<file path="config.mk">
export PLATFORM = asap7
export DESIGN_NAME = match_referee
export DESIGN_NICKNAME = d
export VERILOG_FILES = /design/src/rtl/match_referee.sv
export SDC_FILE = /design/constraint.sdc
export NUM_CORES = 1
export LEC_CHECK = 0
export ABC_CLOCK_PERIOD_IN_PS = 741
export BUFFER_PORTS_ARGS = -buffer_cell BUFx4_ASAP7_75t_R
export CORE_UTILIZATION = 30
export CORNER = WC
export CTS_CLUSTER_DIAMETER = 5
export DETAILED_ROUTE_END_ITERATION = 12
export GPL_TIMING_DRIVEN = 0
export PLACE_DENSITY = 0.58
export SLEW_MARGIN = 10
export SYNTH_ARGS = -nofsm -noshare
export SYNTH_HDL_FRONTEND = slang
export SYNTH_SLANG_ARGS = --single-unit
</file>
<file path="constraint.sdc">
# times in ps, capacitances in fF
create_clock -name clk -period 741 [get_ports clk]
set_input_delay 74.1 -clock clk [delete_from_list [all_inputs] [get_ports clk]]
set_output_delay 74.1 -clock clk [all_outputs]
set_load 3 [all_outputs]
</file>
<file path="src/rtl/match_referee.sv">
// Match referee: turns counter game-over events into per-side tallies and reports
// the match winner on a valid/ready handshake, while tracking per-game peak count.
module match_referee #(
    parameter int COUNT_SIZE    = 5,
    parameter int MATCH_WINS    = 3,
    parameter int TALLY_SIZE    = 3,
    parameter int MATCH_ID_SIZE = 8
) (
    input  logic                     clk,
    input  logic                     rst,
    input  logic                     start,
    input  logic                     gameover,
    input  logic [1:0]               who,
    input  logic [COUNT_SIZE-1:0]    count,
    output logic                     hold,
    output logic                     busy,
    output logic                     game_done,
    output logic [TALLY_SIZE-1:0]    w_games,
    output logic [TALLY_SIZE-1:0]    l_games,
    output logic [COUNT_SIZE-1:0]    peak,
    output logic                     err,
    output logic                     result_valid,
    input  logic                     result_ready,
    output logic [1:0]               result_who,
    output logic [MATCH_ID_SIZE-1:0] result_id
);

    typedef enum logic [1:0] {
        ST_IDLE   = 2'd0,
        ST_PLAY   = 2'd1,
        ST_REPORT = 2'd2
    } state_t;

    state_t                   state_q, state_d;
    logic                     gameover_d_q;
    logic                     game_done_q, game_done_d;
    logic [TALLY_SIZE-1:0]    w_games_q, w_games_d;
    logic [TALLY_SIZE-1:0]    l_games_q, l_games_d;
    logic [COUNT_SIZE-1:0]    peak_q, peak_d;
    logic                     err_q, err_d;
    logic                     result_valid_q, result_valid_d;
    logic [1:0]               result_who_q, result_who_d;
    logic [MATCH_ID_SIZE-1:0] result_id_q, result_id_d;
    logic                     hold_s, busy_s;

    logic edge_s, win_s, lose_s, bad_s, match_end_s;

    // A game only counts on the rising edge of gameover, so a level held across start is ignored.
    assign edge_s      = gameover & ~gameover_d_q;
    assign win_s       = edge_s & (who == 2'b10);
    assign lose_s      = edge_s & (who == 2'b01);
    assign bad_s       = edge_s & ~win_s & ~lose_s;
    assign match_end_s = (state_q == ST_PLAY) &
                         ((win_s  & (w_games_q == TALLY_SIZE'(MATCH_WINS - 1))) |
                          (lose_s & (l_games_q == TALLY_SIZE'(MATCH_WINS - 1))));

    // State register.
    always_ff @(posedge clk or negedge rst) begin
        if (!rst) begin
            state_q <= ST_IDLE;
        end else begin
            state_q <= state_d;
        end
    end

    // Next-state logic.
    always_comb begin
        state_d = state_q;
        case (state_q)
            ST_IDLE:   if (start)        state_d = ST_PLAY;   else state_d = ST_IDLE;
            ST_PLAY:   if (match_end_s)  state_d = ST_REPORT; else state_d = ST_PLAY;
            ST_REPORT: if (result_ready) state_d = ST_IDLE;   else state_d = ST_REPORT;
            default:                     state_d = ST_IDLE;
        endcase
    end

    // State-decoded outputs toward the counter stage.
    always_comb begin
        hold_s = 1'b1;
        busy_s = 1'b0;
        case (state_q)
            ST_IDLE:   begin hold_s = 1'b1; busy_s = 1'b0; end
            ST_PLAY:   begin hold_s = 1'b0; busy_s = 1'b1; end
            ST_REPORT: begin hold_s = 1'b1; busy_s = 1'b1; end
            default:   begin hold_s = 1'b1; busy_s = 1'b0; end
        endcase
    end

    // Tally, peak, error and result datapath.
    always_comb begin
        game_done_d    = 1'b0;
        w_games_d      = w_games_q;
        l_games_d      = l_games_q;
        peak_d         = peak_q;
        err_d          = err_q;
        result_valid_d = result_valid_q;
        result_who_d   = result_who_q;
        result_id_d    = result_id_q;
        case (state_q)
            ST_IDLE: begin
                if (start) begin
                    w_games_d = {TALLY_SIZE{1'b0}};
                    l_games_d = {TALLY_SIZE{1'b0}};
                    peak_d    = {COUNT_SIZE{1'b0}};
                end else begin
                    peak_d = peak_q;
                end
            end
            ST_PLAY: begin
                if (win_s || lose_s) begin
                    game_done_d = 1'b1;
                    peak_d      = {COUNT_SIZE{1'b0}};
                    if (win_s) begin
                        w_games_d = w_games_q + TALLY_SIZE'(1);
                    end else begin
                        l_games_d = l_games_q + TALLY_SIZE'(1);
                    end
                    if (match_end_s) begin
                        result_valid_d = 1'b1;
                        result_who_d   = who;
                    end else begin
                        result_valid_d = result_valid_q;
                    end
                end else if (bad_s) begin
                    err_d = 1'b1;
                end else if (count > peak_q) begin
                    peak_d = count;
                end else begin
                    peak_d = peak_q;
                end
            end
            ST_REPORT: begin
                if (result_ready) begin
                    result_valid_d = 1'b0;
                    result_who_d   = 2'b00;
                    result_id_d    = result_id_q + MATCH_ID_SIZE'(1);
                end else begin
                    result_valid_d = result_valid_q;
                end
            end
            default: begin
                game_done_d = 1'b0;
            end
        endcase
    end

    // Datapath registers; the edge register samples gameover in every state.
    always_ff @(posedge clk or negedge rst) begin
        if (!rst) begin
            gameover_d_q   <= 1'b0;
            game_done_q    <= 1'b0;
            w_games_q      <= {TALLY_SIZE{1'b0}};
            l_games_q      <= {TALLY_SIZE{1'b0}};
            peak_q         <= {COUNT_SIZE{1'b0}};
            err_q          <= 1'b0;
            result_valid_q <= 1'b0;
            result_who_q   <= 2'b00;
            result_id_q    <= {MATCH_ID_SIZE{1'b0}};
        end else begin
            gameover_d_q   <= gameover;
            game_done_q    <= game_done_d;
            w_games_q      <= w_games_d;
            l_games_q      <= l_games_d;
            peak_q         <= peak_d;
            err_q          <= err_d;
            result_valid_q <= result_valid_d;
            result_who_q   <= result_who_d;
            result_id_q    <= result_id_d;
        end
    end

    assign hold         = hold_s;
    assign busy         = busy_s;
    assign game_done    = game_done_q;
    assign w_games      = w_games_q;
    assign l_games      = l_games_q;
    assign peak         = peak_q;
    assign err          = err_q;
    assign result_valid = result_valid_q;
    assign result_who   = result_who_q;
    assign result_id    = result_id_q;

endmodule
</file>
# After elaboration in Yosys (flattened, before gate mapping)
# Index checks and enable logic that the tools add are counted.
op_classes:
  n_shift: 0
  n_mux: 28
  n_eq_ne: 14
  n_mul: 0
  n_lt_le_gt_ge: 1
  n_div: 0
  addsub: 3
  bitwise: 13
  n_reduce_logical: 11
ops:
  columns: ["cell", "count"]
  rows:
  - ["$mux W5", 4]
  - ["$reduce_and A4 Y1", 4]
  - ["$mux W3", 5]
  - ["$pmux W3 S2", 2]
  - ["$mux W2", 5]
  - ["$ne A2 B2 Y1 const B", 5]
  - ["$pmux W5 S2", 1]
  - ["$add A8 B1 Y8 const B", 1]
  - ["$and A1 B1 Y1", 8]
  - ["$mux W1", 8]
  - ["$add A3 B1 Y3 const B", 2]
  - ["$eq A3 B2 Y1 const B", 2]
  - ["$pmux W2 S3", 1]
  - ["$gt A5 B5 Y1", 1]
  - ["$eq A2 B1 Y1 const B", 2]
  - ["$eq A2 B2 Y1 const B", 2]
  - ["$not A1 Y1", 4]
  - ["$pmux W2 S2", 1]
  - ["$reduce_bool A2 Y1", 2]
  - ["$ne A3 B1 Y1 const B", 1]
  - ["$ne A3 B2 Y1 const B", 1]
  - ["$reduce_and A3 Y1", 1]
  - ["$logic_not A2 Y1", 1]
  - ["$ne A2 B1 Y1 const B", 1]
  - ["5 further kinds", 5]
word_totals:
  mem_count: 0
  latch_bits: 0
  wordCells: 80
  mem_bits_rw: 0
  ff_bits: 27
  inputBits: 12
  rom_bits: 0

# Logic depth before layout (Yosys ltp)
# Gate-level depths: netlist of run 1.
depth:
  ltp_word: 9
  mapped_depth: 6
  depth_no_buf: 5

# Least setup slack after synthesis of run 1
# No wires, ideal clock.
synth_timing:
  kind: "register to register"
  start: "register state_q[0]"
  end: "register result_id_q[7], in the netlist result_id[7]"
  arrival_ps: 373.7
  period_less_slack_ps: 412.3
  path_slack_ps: 328.7
  setup_time_ps: 38.6
  t_required_ps: 702.4
  path_buffers: 0
  stages_incl_launch_ff: 6
  path_cell_list: "DFFASRHQNx1 INVx2 OR5x1 OR3x1 OR4x1 XNOR2x1"
synth_between:
  elab_chain_len: 2
synth_rtl:
  columns: ["item", "line", "text"]
  rows:
  - ["start: declaration", "34", "state_t state_q, state_d;"]
  - ["start signal: assignment", "62", "state_q <= state_d;"]
  - ["$eq A2 B2 Y1", "99", "case (state_q)"]
  - ["$reduce_and A2 Y1 (no source line)", null, null]
  - ["end signal: assignment", "158", "result_id_q <= {MATCH_ID_SIZE{1'b0}};"]
  - ["end signal: assignment", "168", "result_id_q <= result_id_d;"]
  - ["end: declaration", "43", "logic [MATCH_ID_SIZE-1:0] result_id_q, result_id_d;"]
# No other way between the ends.
# A chain may end at the register's enable or synchronous reset.

# Worst setup path after layout of run 1
# Same ends and word-level chain as after synthesis.

==> results of run 1 <==
-- final timing paths --
check,from,to,slack (ps),cells past startpoint
setup / recovery,state_q[0],result_id[7],297,5
hold / removal,rst,result_id[6],22,2
max in group asynchronous,rst,err,678,2
setup reg to reg,state_q[0],result_id[7],297,5
hold reg to reg,err,err,80,1
min in group clk,result_ready,state_q[1],26,3
-- kinds of logic after synthesis --
| logic type | after synthesis | synth area share [%] |
|---|---|---|
| AOI/OAI and AO/OA | 33 | 19.23 |
| xor gates and xnor gates | 8 | 6.555 |
| buffers and inverters | 37 | 8.303 |
| DFF | 27 | 51.13 |
| other | 1 | 0.2185 |
| and+or+nand+nor | 31 | 14.57 |
-- critical path: stages (launching register included) --
cell and delay (ps):
DFFASRHQNx1 133, INVx2 36, OR5x1 89, OR3x1 70, OR4x1 71, XNOR2x1 20
-- through the flow --
stage	util (%)	std cells	setup slack (ps)	instance area, um^2
final	42.67	264	297.2	27.06
after detailed placement	41.98	258	305.8	26.62
after global routing	42.67	264	280.3	27.06
after floorplan	-	163	328.7	21.16
after CTS	42.55	263	296.5	26.99
after global placement	41.98	258	307.2	26.62
-- routing by layer --
| metal | vias to the layer above | routed length [um] |
|---|---|---|
| M3 | 57 | 157 |
| M2 | 744 | 146 |
| M5 | 0 | 27 |
| M1 | 550 | - |
| M6 | 0 | 0 |
| M7 | - | 0 |
| M4 | 26 | 22 |
-- registers in the layout, indices dropped and copies added (netlist names) --
signal and count:
l_games 3, state_q 2, gameover_d_q 1, w_games 3
peak 5, result_valid 1, result_who 2, result_id 8
err 1, game_done 1
-- layout make-up --
type | instances | area [um^2]
buffer | 1 | 0.07290
clock buffer | 4 | 0.2916
fill | 362 | 36.36
inverter | 36 | 1.589
multi-input combinational | 72 | 8.077
sequential | 27 | 10.24
tap | 58 | 1.691
tie | 27 | 1.181
timing repair buffer | 39 | 3.922
-- where the power goes --
group | switching, mW | internal (mW) | leakage [nW] | total [mW]
sequential | 0.0101 | 0.0445 | 65.7 | 0.0547
clock | 0.00952 | 0.00430 | 3.77 | 0.0138
combinational | 0.0325 | 0.0355 | 186 | 0.0683
-- timing repair --
action | 4_1_cts | 5_1_grt
hold buffers | 1 | 1
setup endpoints to repair | 0 | 0
setup buffers | 0 | 0
endpoints found under the hold margin | 2 | 1
-- cells in the final DEF, fill, tap and decap left out, drive strengths merged, types with 3 or more instances in the layout --
cell type	count
OAI21	6
OA21	8
AND2	7
OR5	3
OA211	4
AO21	3
DFFASRHQN	27
TIEHI	27
AOI21	4
OAI22	5
BUF	44
AND3	3
NAND2	6
INV	36
XNOR2	7
OR3	5
==> metrics.md, run 1 <==
| Metric | Value |
|---|---|
| Die area | `a little over 100 um^2` |
| Routed WL | `approximately 350 um` |
| Gr busiest metal | `M2` |
| TritonCTS clock tree | `built` |
| Clk buf depth | `2` |
| Number of global-route vias before repair | `about 1.3k` |
| M4 Resource Use GR | `~1.2%` |
| GR Util All Layers | `~4.5%` |
| Core Footprint | `63.42 um^2` |
| Area Overhead vs Synth | `35.18%` |
| First-pass GRT wire length | `588 um` |
| # setup viols final | `0` |
| Number of diodes | `0` |
| Chip height | `between 10 and 15 um` |
| Post-synth top area cell | `DFFASRHQNx1` |
| Startpoint types | `register` |
| Post-route ant nets | `0` |
| CP max FO | `6` |
| Synth Register Bits | `27` |
| I/O Buffers | `37` |
| Peak supply drop | `0.9149 mV` |
| Most frequent cell after synthesis | `INVx1` |
| Final period util | `about three fifths` |
| Synth async-reset ratio | `100.0%` |
| Layout cell share with drive strength beyond 1 | `a little over a third` |
| Overall Power | `~140 uW` |
| Skew final | `slightly above 8 ps` |
| Vias | `approximately 1.4k` |
| Synthesized area per cell | `between 0.1 and 0.15 um^2` |
| Mean routed wirelength per cell | `1.341 um` |
| Clk pin slew, worst setup/hold paths | `about 68 ps` |
| Commonest register cell after synthesis | `DFFASRHQNx1` |
| Total CTS buffers | `3` |
| Critical Path AT | `just under 500 ps` |
| Fin Setup TNS | `0 ps` |
| GP Congestion | `0.4971` |
| Min Tclk post-route | `between 400 and 500 ps` |
| Instance count of the mapped netlist | `~140` |
| First-pass detailed-route iteration total | `2` |
| Top Ports | `38` |
| Crit. End Element | `register` |
| Pwr/cell area | `between 5000 and 6000 nW/um^2` |
| M3 GRT Util | `around 7.9%` |
| Leakage | `255.6 nW` |
| Synth top cells by count | `INVx1, DFFASRHQNx1, OA21x2, AND2x2` |
| Die span in x | `slightly above 10 um` |
| Req. time, crit path | `791 ps` |
| Slew headroom | `between 60% and 70%` |
| RSZ-0062 raised after global routing | `false` |
| Area contributors post-synth | `DFFASRHQNx1, INVx1, OA21x2, XNOR2x2, OAI22x1` |
| Final Hold Vio Count | `0` |
| Initial Util | `between 30% and 40%` |
| Fin nets | `219` |
| FMAX | `roughly 2300 MHz` |
| Seq/Total Area, Yosys | `around half` |
| Grt M2 use | `10.57%` |
| Synth Warn # | `1` |
| Slew Limit Fails | `0` |
| Vias per Instance | `~5.2` |
| Post-synth top area share | `about half` |
| Worst-Margin Slew | `102.8 ps` |
| Max-Cap Viols | `0` |
| Worst skew pair latency | `between 70 and 80 ps` |
| Critical path type | `register to register` |
| Clk root buf | `BUFx2` |
| H-tree levels | `1` |
| Grt total ovfl | `0` |
| # clock sinks | `27` |
| Class of the worst hold path | `input port to asynchronous set/reset pin` |
| DRC | `0` |
| Synthesized area | `roughly 20 um^2` |
| Status | `completed` |
| Num rows | `29` |
| CTS resizes | `0` |
| Unique masters post-synth | `26` |
| Post-DP HPWL | `~290 um` |
| Largest net degree at the start of global routing | `28` |
| Starting DRT DRC Count | `24` |
| Worst hold margin | `~22 ps` |
No activity file was read; power rests on OpenSTA's default activity.
==> run 2, diff against run 1 <==
--- a/config.mk
+++ b/config.mk
@@ -5,7 +5,7 @@
 export SDC_FILE = /design/constraint.sdc
 export NUM_CORES = 1
 export LEC_CHECK = 0
-export ABC_CLOCK_PERIOD_IN_PS = 741
+export ABC_CLOCK_PERIOD_IN_PS = 440
 export BUFFER_PORTS_ARGS = -buffer_cell BUFx4_ASAP7_75t_R
 export CORE_UTILIZATION = 30
 export CORNER = WC
==> constraint.sdc (replaced) <==
# times in ps, capacitances in fF
create_clock -name clk -period 440 [get_ports clk]
set_input_delay 44 -clock clk [delete_from_list [all_inputs] [get_ports clk]]
set_output_delay 44 -clock clk [all_outputs]
set_load 3 [all_outputs]
==> run 2 against run 1 <==
Effect of this change:
- sequential share of layout area fell by 1.1 points
- flip-flop and latch count did not move
- worst setup slack got worse by 270 ps
- die area unchanged
- sequential power increased by 67%
- cell count is 4.2% higher
- critical path depth fell by 1
- via count grew 4.4%
- combinational power grew 71%
- fmax rose by 8.3%
- clock skew decreased by 0.15 ps
- cell area is 3.0% higher
- critical path type unchanged
- largest cell class unchanged
==> metrics.md, run 2 (same netlist as run 1, synthesis figures left out) <==
| Metric | Value |
|---|---|
| Req. time, crit path | `slightly below 500 ps` |
| Starting DRT DRC Count | `27` |
| Largest net degree at the start of global routing | `28` |
| Reg2Reg Depth | `4` |
| Routed WL | `about 360 um` |
| Skew final | `8.038 ps` |
| Chip height | `10.17 um` |
| TritonCTS clock tree | `built` |
| H-tree levels | `1` |
| Hold Startpoint | `result_ready` |
| Die area | `roughly 100 um^2` |
| Crit. End Element | `register` |
| I/O Buffers | `37` |
| Post-DP HPWL | `287.6 um` |
| Clk root buf | `BUFx2` |
| Worst reg2reg path startpoint | `state_q[1]` |
| Die span in x | `about 10 um` |
| Vias per Instance | `between 5 and 6` |
| Most frequent cells in the layout | `BUFx4, INVx1, DFFASRHQNx1, TIEHIx1, BUFx2` |
| Leakage | `about 270 nW` |
| Class of the worst hold path | `input port to register` |
| Fin Setup TNS | `0 ps` |
| Max reg flops | `8` |
| CTS resizes | `0` |
| Clk buf depth | `2` |
| Placed Cells | `around 260` |
| GR Util All Layers | `between 4 and 5%` |
| Mean routed wirelength per cell | `roughly 1.3 um` |
| FMAX | `around 2400 MHz` |
| Worst-Margin Slew | `between 150 and 200 ps` |
| Slew headroom | `between 40 and 50%` |
| Area Overhead vs Synth | `39.19%` |
| Fin nets | `230` |
| Critical Path AT | `~470 ps` |
| Max-Cap Viols | `0` |
| Top Ports | `38` |
| Layout Cells excl Fill | `275` |
| Startpoint types | `register` |
| Core Footprint | `63.42 um^2` |
| Flop2flop setup slack | `30 ps` |
| Peak supply drop | `1.554 mV` |
| Layout cell share with drive strength beyond 1 | `between 30% and 40%` |
| Post-route ant nets | `0` |
| GP Congestion | `approximately 0.50` |
| # clock sinks | `27` |
| Number of diodes | `0` |
| Initial Util | `between 30% and 40%` |
| Total CTS buffers | `3` |
| Final Hold Vio Count | `0` |
| Final period util | `93.15%` |
| Number of global-route vias before repair | `roughly 1.4k` |
| Grt total ovfl | `0` |
| Clk pin slew, worst setup/hold paths | `a little under 70 ps` |
| Pwr/cell area | `between 8000 and 9000 nW/um^2` |
| Slew Limit Fails | `0` |
| Num rows | `29` |
| Core Util, Final | `43.93%` |
| Critical path type | `register to register` |
| # setup viols final | `0` |
| CP max FO | `6` |
| DRC | `0` |
| Hold EP | `state_q[1]` |
| Vias | `approximately 1.4k` |
| Worst skew pair latency | `75 ps` |
| RSZ-0062 raised after global routing | `false` |
| Hold path depth | `4` |
| First-pass detailed-route iteration total | `2` |
| R2r endpoint | `result_id[7]` |
| Status | `completed` |
| Min Tclk post-route | `approximately 400 ps` |
| First-pass GRT wire length | `roughly 600 um` |
| Commonest non-fill, non-tap cell in the layout | `BUFx4` |
[run 2: cell types whose count changed in the layout (fill, tap and decap cells not counted)]
cell,before,now
BUFx2,7,18
[run 2: final cells by class]
class,count,area [um^2]
fillers,362,35.56
flip-flops and latches,27,10.24
multi-input cells,72,8.077
repair buffers,50,4.724
well taps,58,1.691
inverters,36,1.589
tie cells,27,1.181
clock buffers,4,0.2916
plain buffers,1,0.07290
[run 2: report_power, final]
group,switching [mW],internal [mW]
logic,0.0558,0.0611
clock network,0.0162,0.00725
registers,0.0163,0.0750
[run 2: worst max-delay path by stage]
stage	startpoint	end
2_1_floorplan	state_q[0]	result_id[7]
3_3_place_gp	state_q[0]	result_id[7]
3_5_place_dp	state_q[0]	result_id[7]
4_1_cts	state_q[1]	result_id[7]
5_1_grt	state_q[1]	result_id[7]
6_report	state_q[1]	result_id[7]
[run 2: worst max-delay path, cell delays in order (launching register included)]
cell and delay [ps]:
DFFASRHQNx1 136, OR5x1 93, OR3x1 70, OR4x1 71, XNOR2x1 20
[run 2: stage by stage]
stage               hold WS [ps]  setup WS (ps)  total power, mW  instance area, um^2
finish                     19.17          30.15           0.2320                27.86
detailed placement         66.63          4.814           0.2100                26.62
CTS                        4.207          28.95           0.2346                27.72
global placement           66.69          6.174           0.2096                26.62
floorplan                  15.75          27.67           0.1687                21.16
global route               17.29          18.75           0.2429                27.86
[run 2: metal layers]
layer | share of wire (%) | up-vias | track usage [%] | wire, um
M3 | 45 | 50 | 8.173 | 161
M1 | - | 572 | - | -
M2 | 42 | 790 | 10.76 | 150
M7 | 0 | - | 0 | 0
M5 | 7.5 | 0 | 2.645 | 27
M6 | 0 | 0 | 0 | 0
M4 | 5.6 | 26 | 1.209 | 20
[run 2: what timing repair did]
item	in CTS	in global routing
hold buffers	10	2
setup endpoints to repair	1	0
setup buffers	1	0
hold endpoints to repair	34	2
==> run 3, diff against run 2 <==
--- a/config.mk
+++ b/config.mk
@@ -12,7 +12,7 @@
 export CTS_CLUSTER_DIAMETER = 5
 export DETAILED_ROUTE_END_ITERATION = 12
 export GPL_TIMING_DRIVEN = 0
-export PLACE_DENSITY = 0.58
+export PLACE_DENSITY = 0.57
 export SLEW_MARGIN = 10
 export SYNTH_ARGS = -nofsm -noshare
 export SYNTH_HDL_FRONTEND = slang
==> run 3 against run 2 <==
Effect of this change:
- total power is 0.28% higher
- clock power hardly changed
- sequential power hardly changed
- cell area stayed put
- largest cell class unchanged
- highest routed layer unchanged
==> metrics.md, run 3 (same netlist as run 1, synthesis figures left out) <==
| Metric | Value |
|---|---|
| Status | `completed` |
| CP max FO | `6` |
| Layout cell share with drive strength beyond 1 | `approximately two fifths` |
| Fin nets | `between 200 and 250` |
| Worst skew pair latency | `about 75 ps` |
| Placed Cells | `about 260` |
| CP startpoint | `state_q[1]` |
| Routed WL | `~360 um` |
| Pwr/cell area | `between 8000 and 9000 nW/um^2` |
| Number of global-route vias before repair | `around 1.4k` |
| Post-route ant nets | `0` |
| Commonest non-fill, non-tap cell in the layout | `BUFx4` |
| TritonCTS clock tree | `built` |
| Core Footprint | `roughly 63 um^2` |
| Fin Setup TNS | `0 ps` |
| Worst-Margin Slew | `approximately 180 ps` |
| Vias | `around 1.4k` |
| R2r endpoint | `result_id[7]` |
| Post-DP HPWL | `284.1 um` |
| Die span in x | `about 10 um` |
| Critical path type | `register to register` |
| Min Tclk post-route | `just over 400 ps` |
| Starting DRT DRC Count | `36` |
| GR Util All Layers | `around 4.5%` |
| Flop2flop setup slack | `about 25 ps` |
| First-pass GRT wire length | `around 600 um` |
| Initial Util | `between 30% and 40%` |
| Mean routed wirelength per cell | `approximately 1.3 um` |
| Final period util | `94.22%` |
| Slew Limit Fails | `0` |
| FMAX | `between 2000 and 2500 MHz` |
| GP Congestion | `about 0.51` |
| Leakage | `about 270 nW` |
| Max-Cap Viols | `0` |
| Class of the worst hold path | `input port to register` |
| # setup viols final | `0` |
| Total CTS buffers | `3` |
| Most frequent cells in the layout | `BUFx4, INVx1, DFFASRHQNx1, TIEHIx1, BUFx2` |
| Final Hold Vio Count | `0` |
| # clock sinks | `27` |
| Reg2Reg Depth | `4` |
| Layout Cells excl Fill | `approximately 280` |
| First-pass detailed-route iteration total | `2` |
| I/O Buffers | `37` |
| Clk buf depth | `2` |
| Peak supply drop | `approximately 1.6 mV` |
| Vias per Instance | `5.131` |
| Die area | `103.4 um^2` |
| Critical Path AT | `464 ps` |
| DRC | `0` |
| Area Overhead vs Synth | `39.19%` |
| Req. time, crit path | `around 490 ps` |
| Top Ports | `38` |
| Worst Setup EP | `result_id[7]` |
| Num rows | `29` |
| Slew headroom | `approximately 44%` |
| Grt total ovfl | `0` |
| Clk root buf | `BUFx2` |
| Startpoint types | `register` |
| Worst reg2reg path startpoint | `state_q[1]` |
| Largest net degree at the start of global routing | `28` |
| Max reg flops | `8` |
| Crit. End Element | `register` |
| RSZ-0062 raised after global routing | `false` |
| Skew final | `7.435 ps` |
| H-tree levels | `1` |
| Number of diodes | `0` |
| Chip height | `10.17 um` |
| Clk pin slew, worst setup/hold paths | `around 67 ps` |
run 3: cell counts in the layout (fill, tap and decap cells not counted):
No cell type changed its count.
run 3: worst min-delay path by stage:
stage,from,end,slack (ps),cells after the start
after floorplan,rst,err,16,0
after global placement,gameover,gameover_d_q,67,1
after detailed placement,gameover,gameover_d_q,67,1
after CTS,who[1],result_who[1],4,2
after global routing,who[0],result_who[0],1,2
final,who[0],result_who[0],6,2
run 3: worst max-delay path, cell delays in order, from the launching register on:
cell	delay, ps
DFFASRHQNx1	135
OR5x1	94
OR3x1	70
OR4x1	71
XNOR2x1	20
run 3: timing repair:
item	CTS	global route
endpoints found under the setup margin	0	1
gates resized for setup	0	0
hold endpoints to repair	34	1
hold buffers	10	1
setup buffers	0	2
run 3: report_power, final:
part           internal [mW]  leakage [nW]  switching (mW)
combinational         0.0614           199          0.0559
clock                0.00725          3.77          0.0162
sequential            0.0750          65.7          0.0166
run 3: final cells by class:
| cell class | instances | area, um^2 |
|---|---|---|
| inverter | 36 | 1.589 |
| tie | 27 | 1.181 |
| timing repair buffer | 50 | 4.724 |
| clock buffer | 4 | 0.2916 |
| tap | 58 | 1.691 |
| buffer | 1 | 0.07290 |
| sequential | 27 | 10.24 |
| fill | 354 | 35.56 |
| multi-input combinational | 72 | 8.077 |
run 3: through the flow:
| stage | instance area, um^2 | hold WS [ps] | setup slack [ps] | power [mW] | util (%) |
|---|---|---|---|---|---|
| after global routing | 27.86 | 1.127 | 13.79 | 0.2426 | 43.93 |
| after detailed placement | 26.62 | 66.76 | 7.887 | 0.2101 | 41.98 |
| after floorplan | 21.16 | 15.75 | 27.67 | 0.1687 | - |
| after CTS | 27.64 | 3.928 | 4.116 | 0.2342 | 43.59 |
| final | 27.86 | 6.112 | 25.43 | 0.2326 | 43.93 |
| after global placement | 26.62 | 66.68 | 9.063 | 0.2099 | 41.98 |
run 3: routing by layer:
metal | global-route usage, % | part of all wire (%) | routed length (um) | up-vias
M1 | - | - | - | 573
M2 | 9.582 | 39 | 140 | 762
M3 | 8.916 | 46 | 165 | 56
M4 | 2.135 | 9.0 | 32 | 20
M5 | 1.595 | 5.1 | 18 | 0
M6 | 0 | 0 | 0 | 0
M7 | 0 | 0 | 0 | -
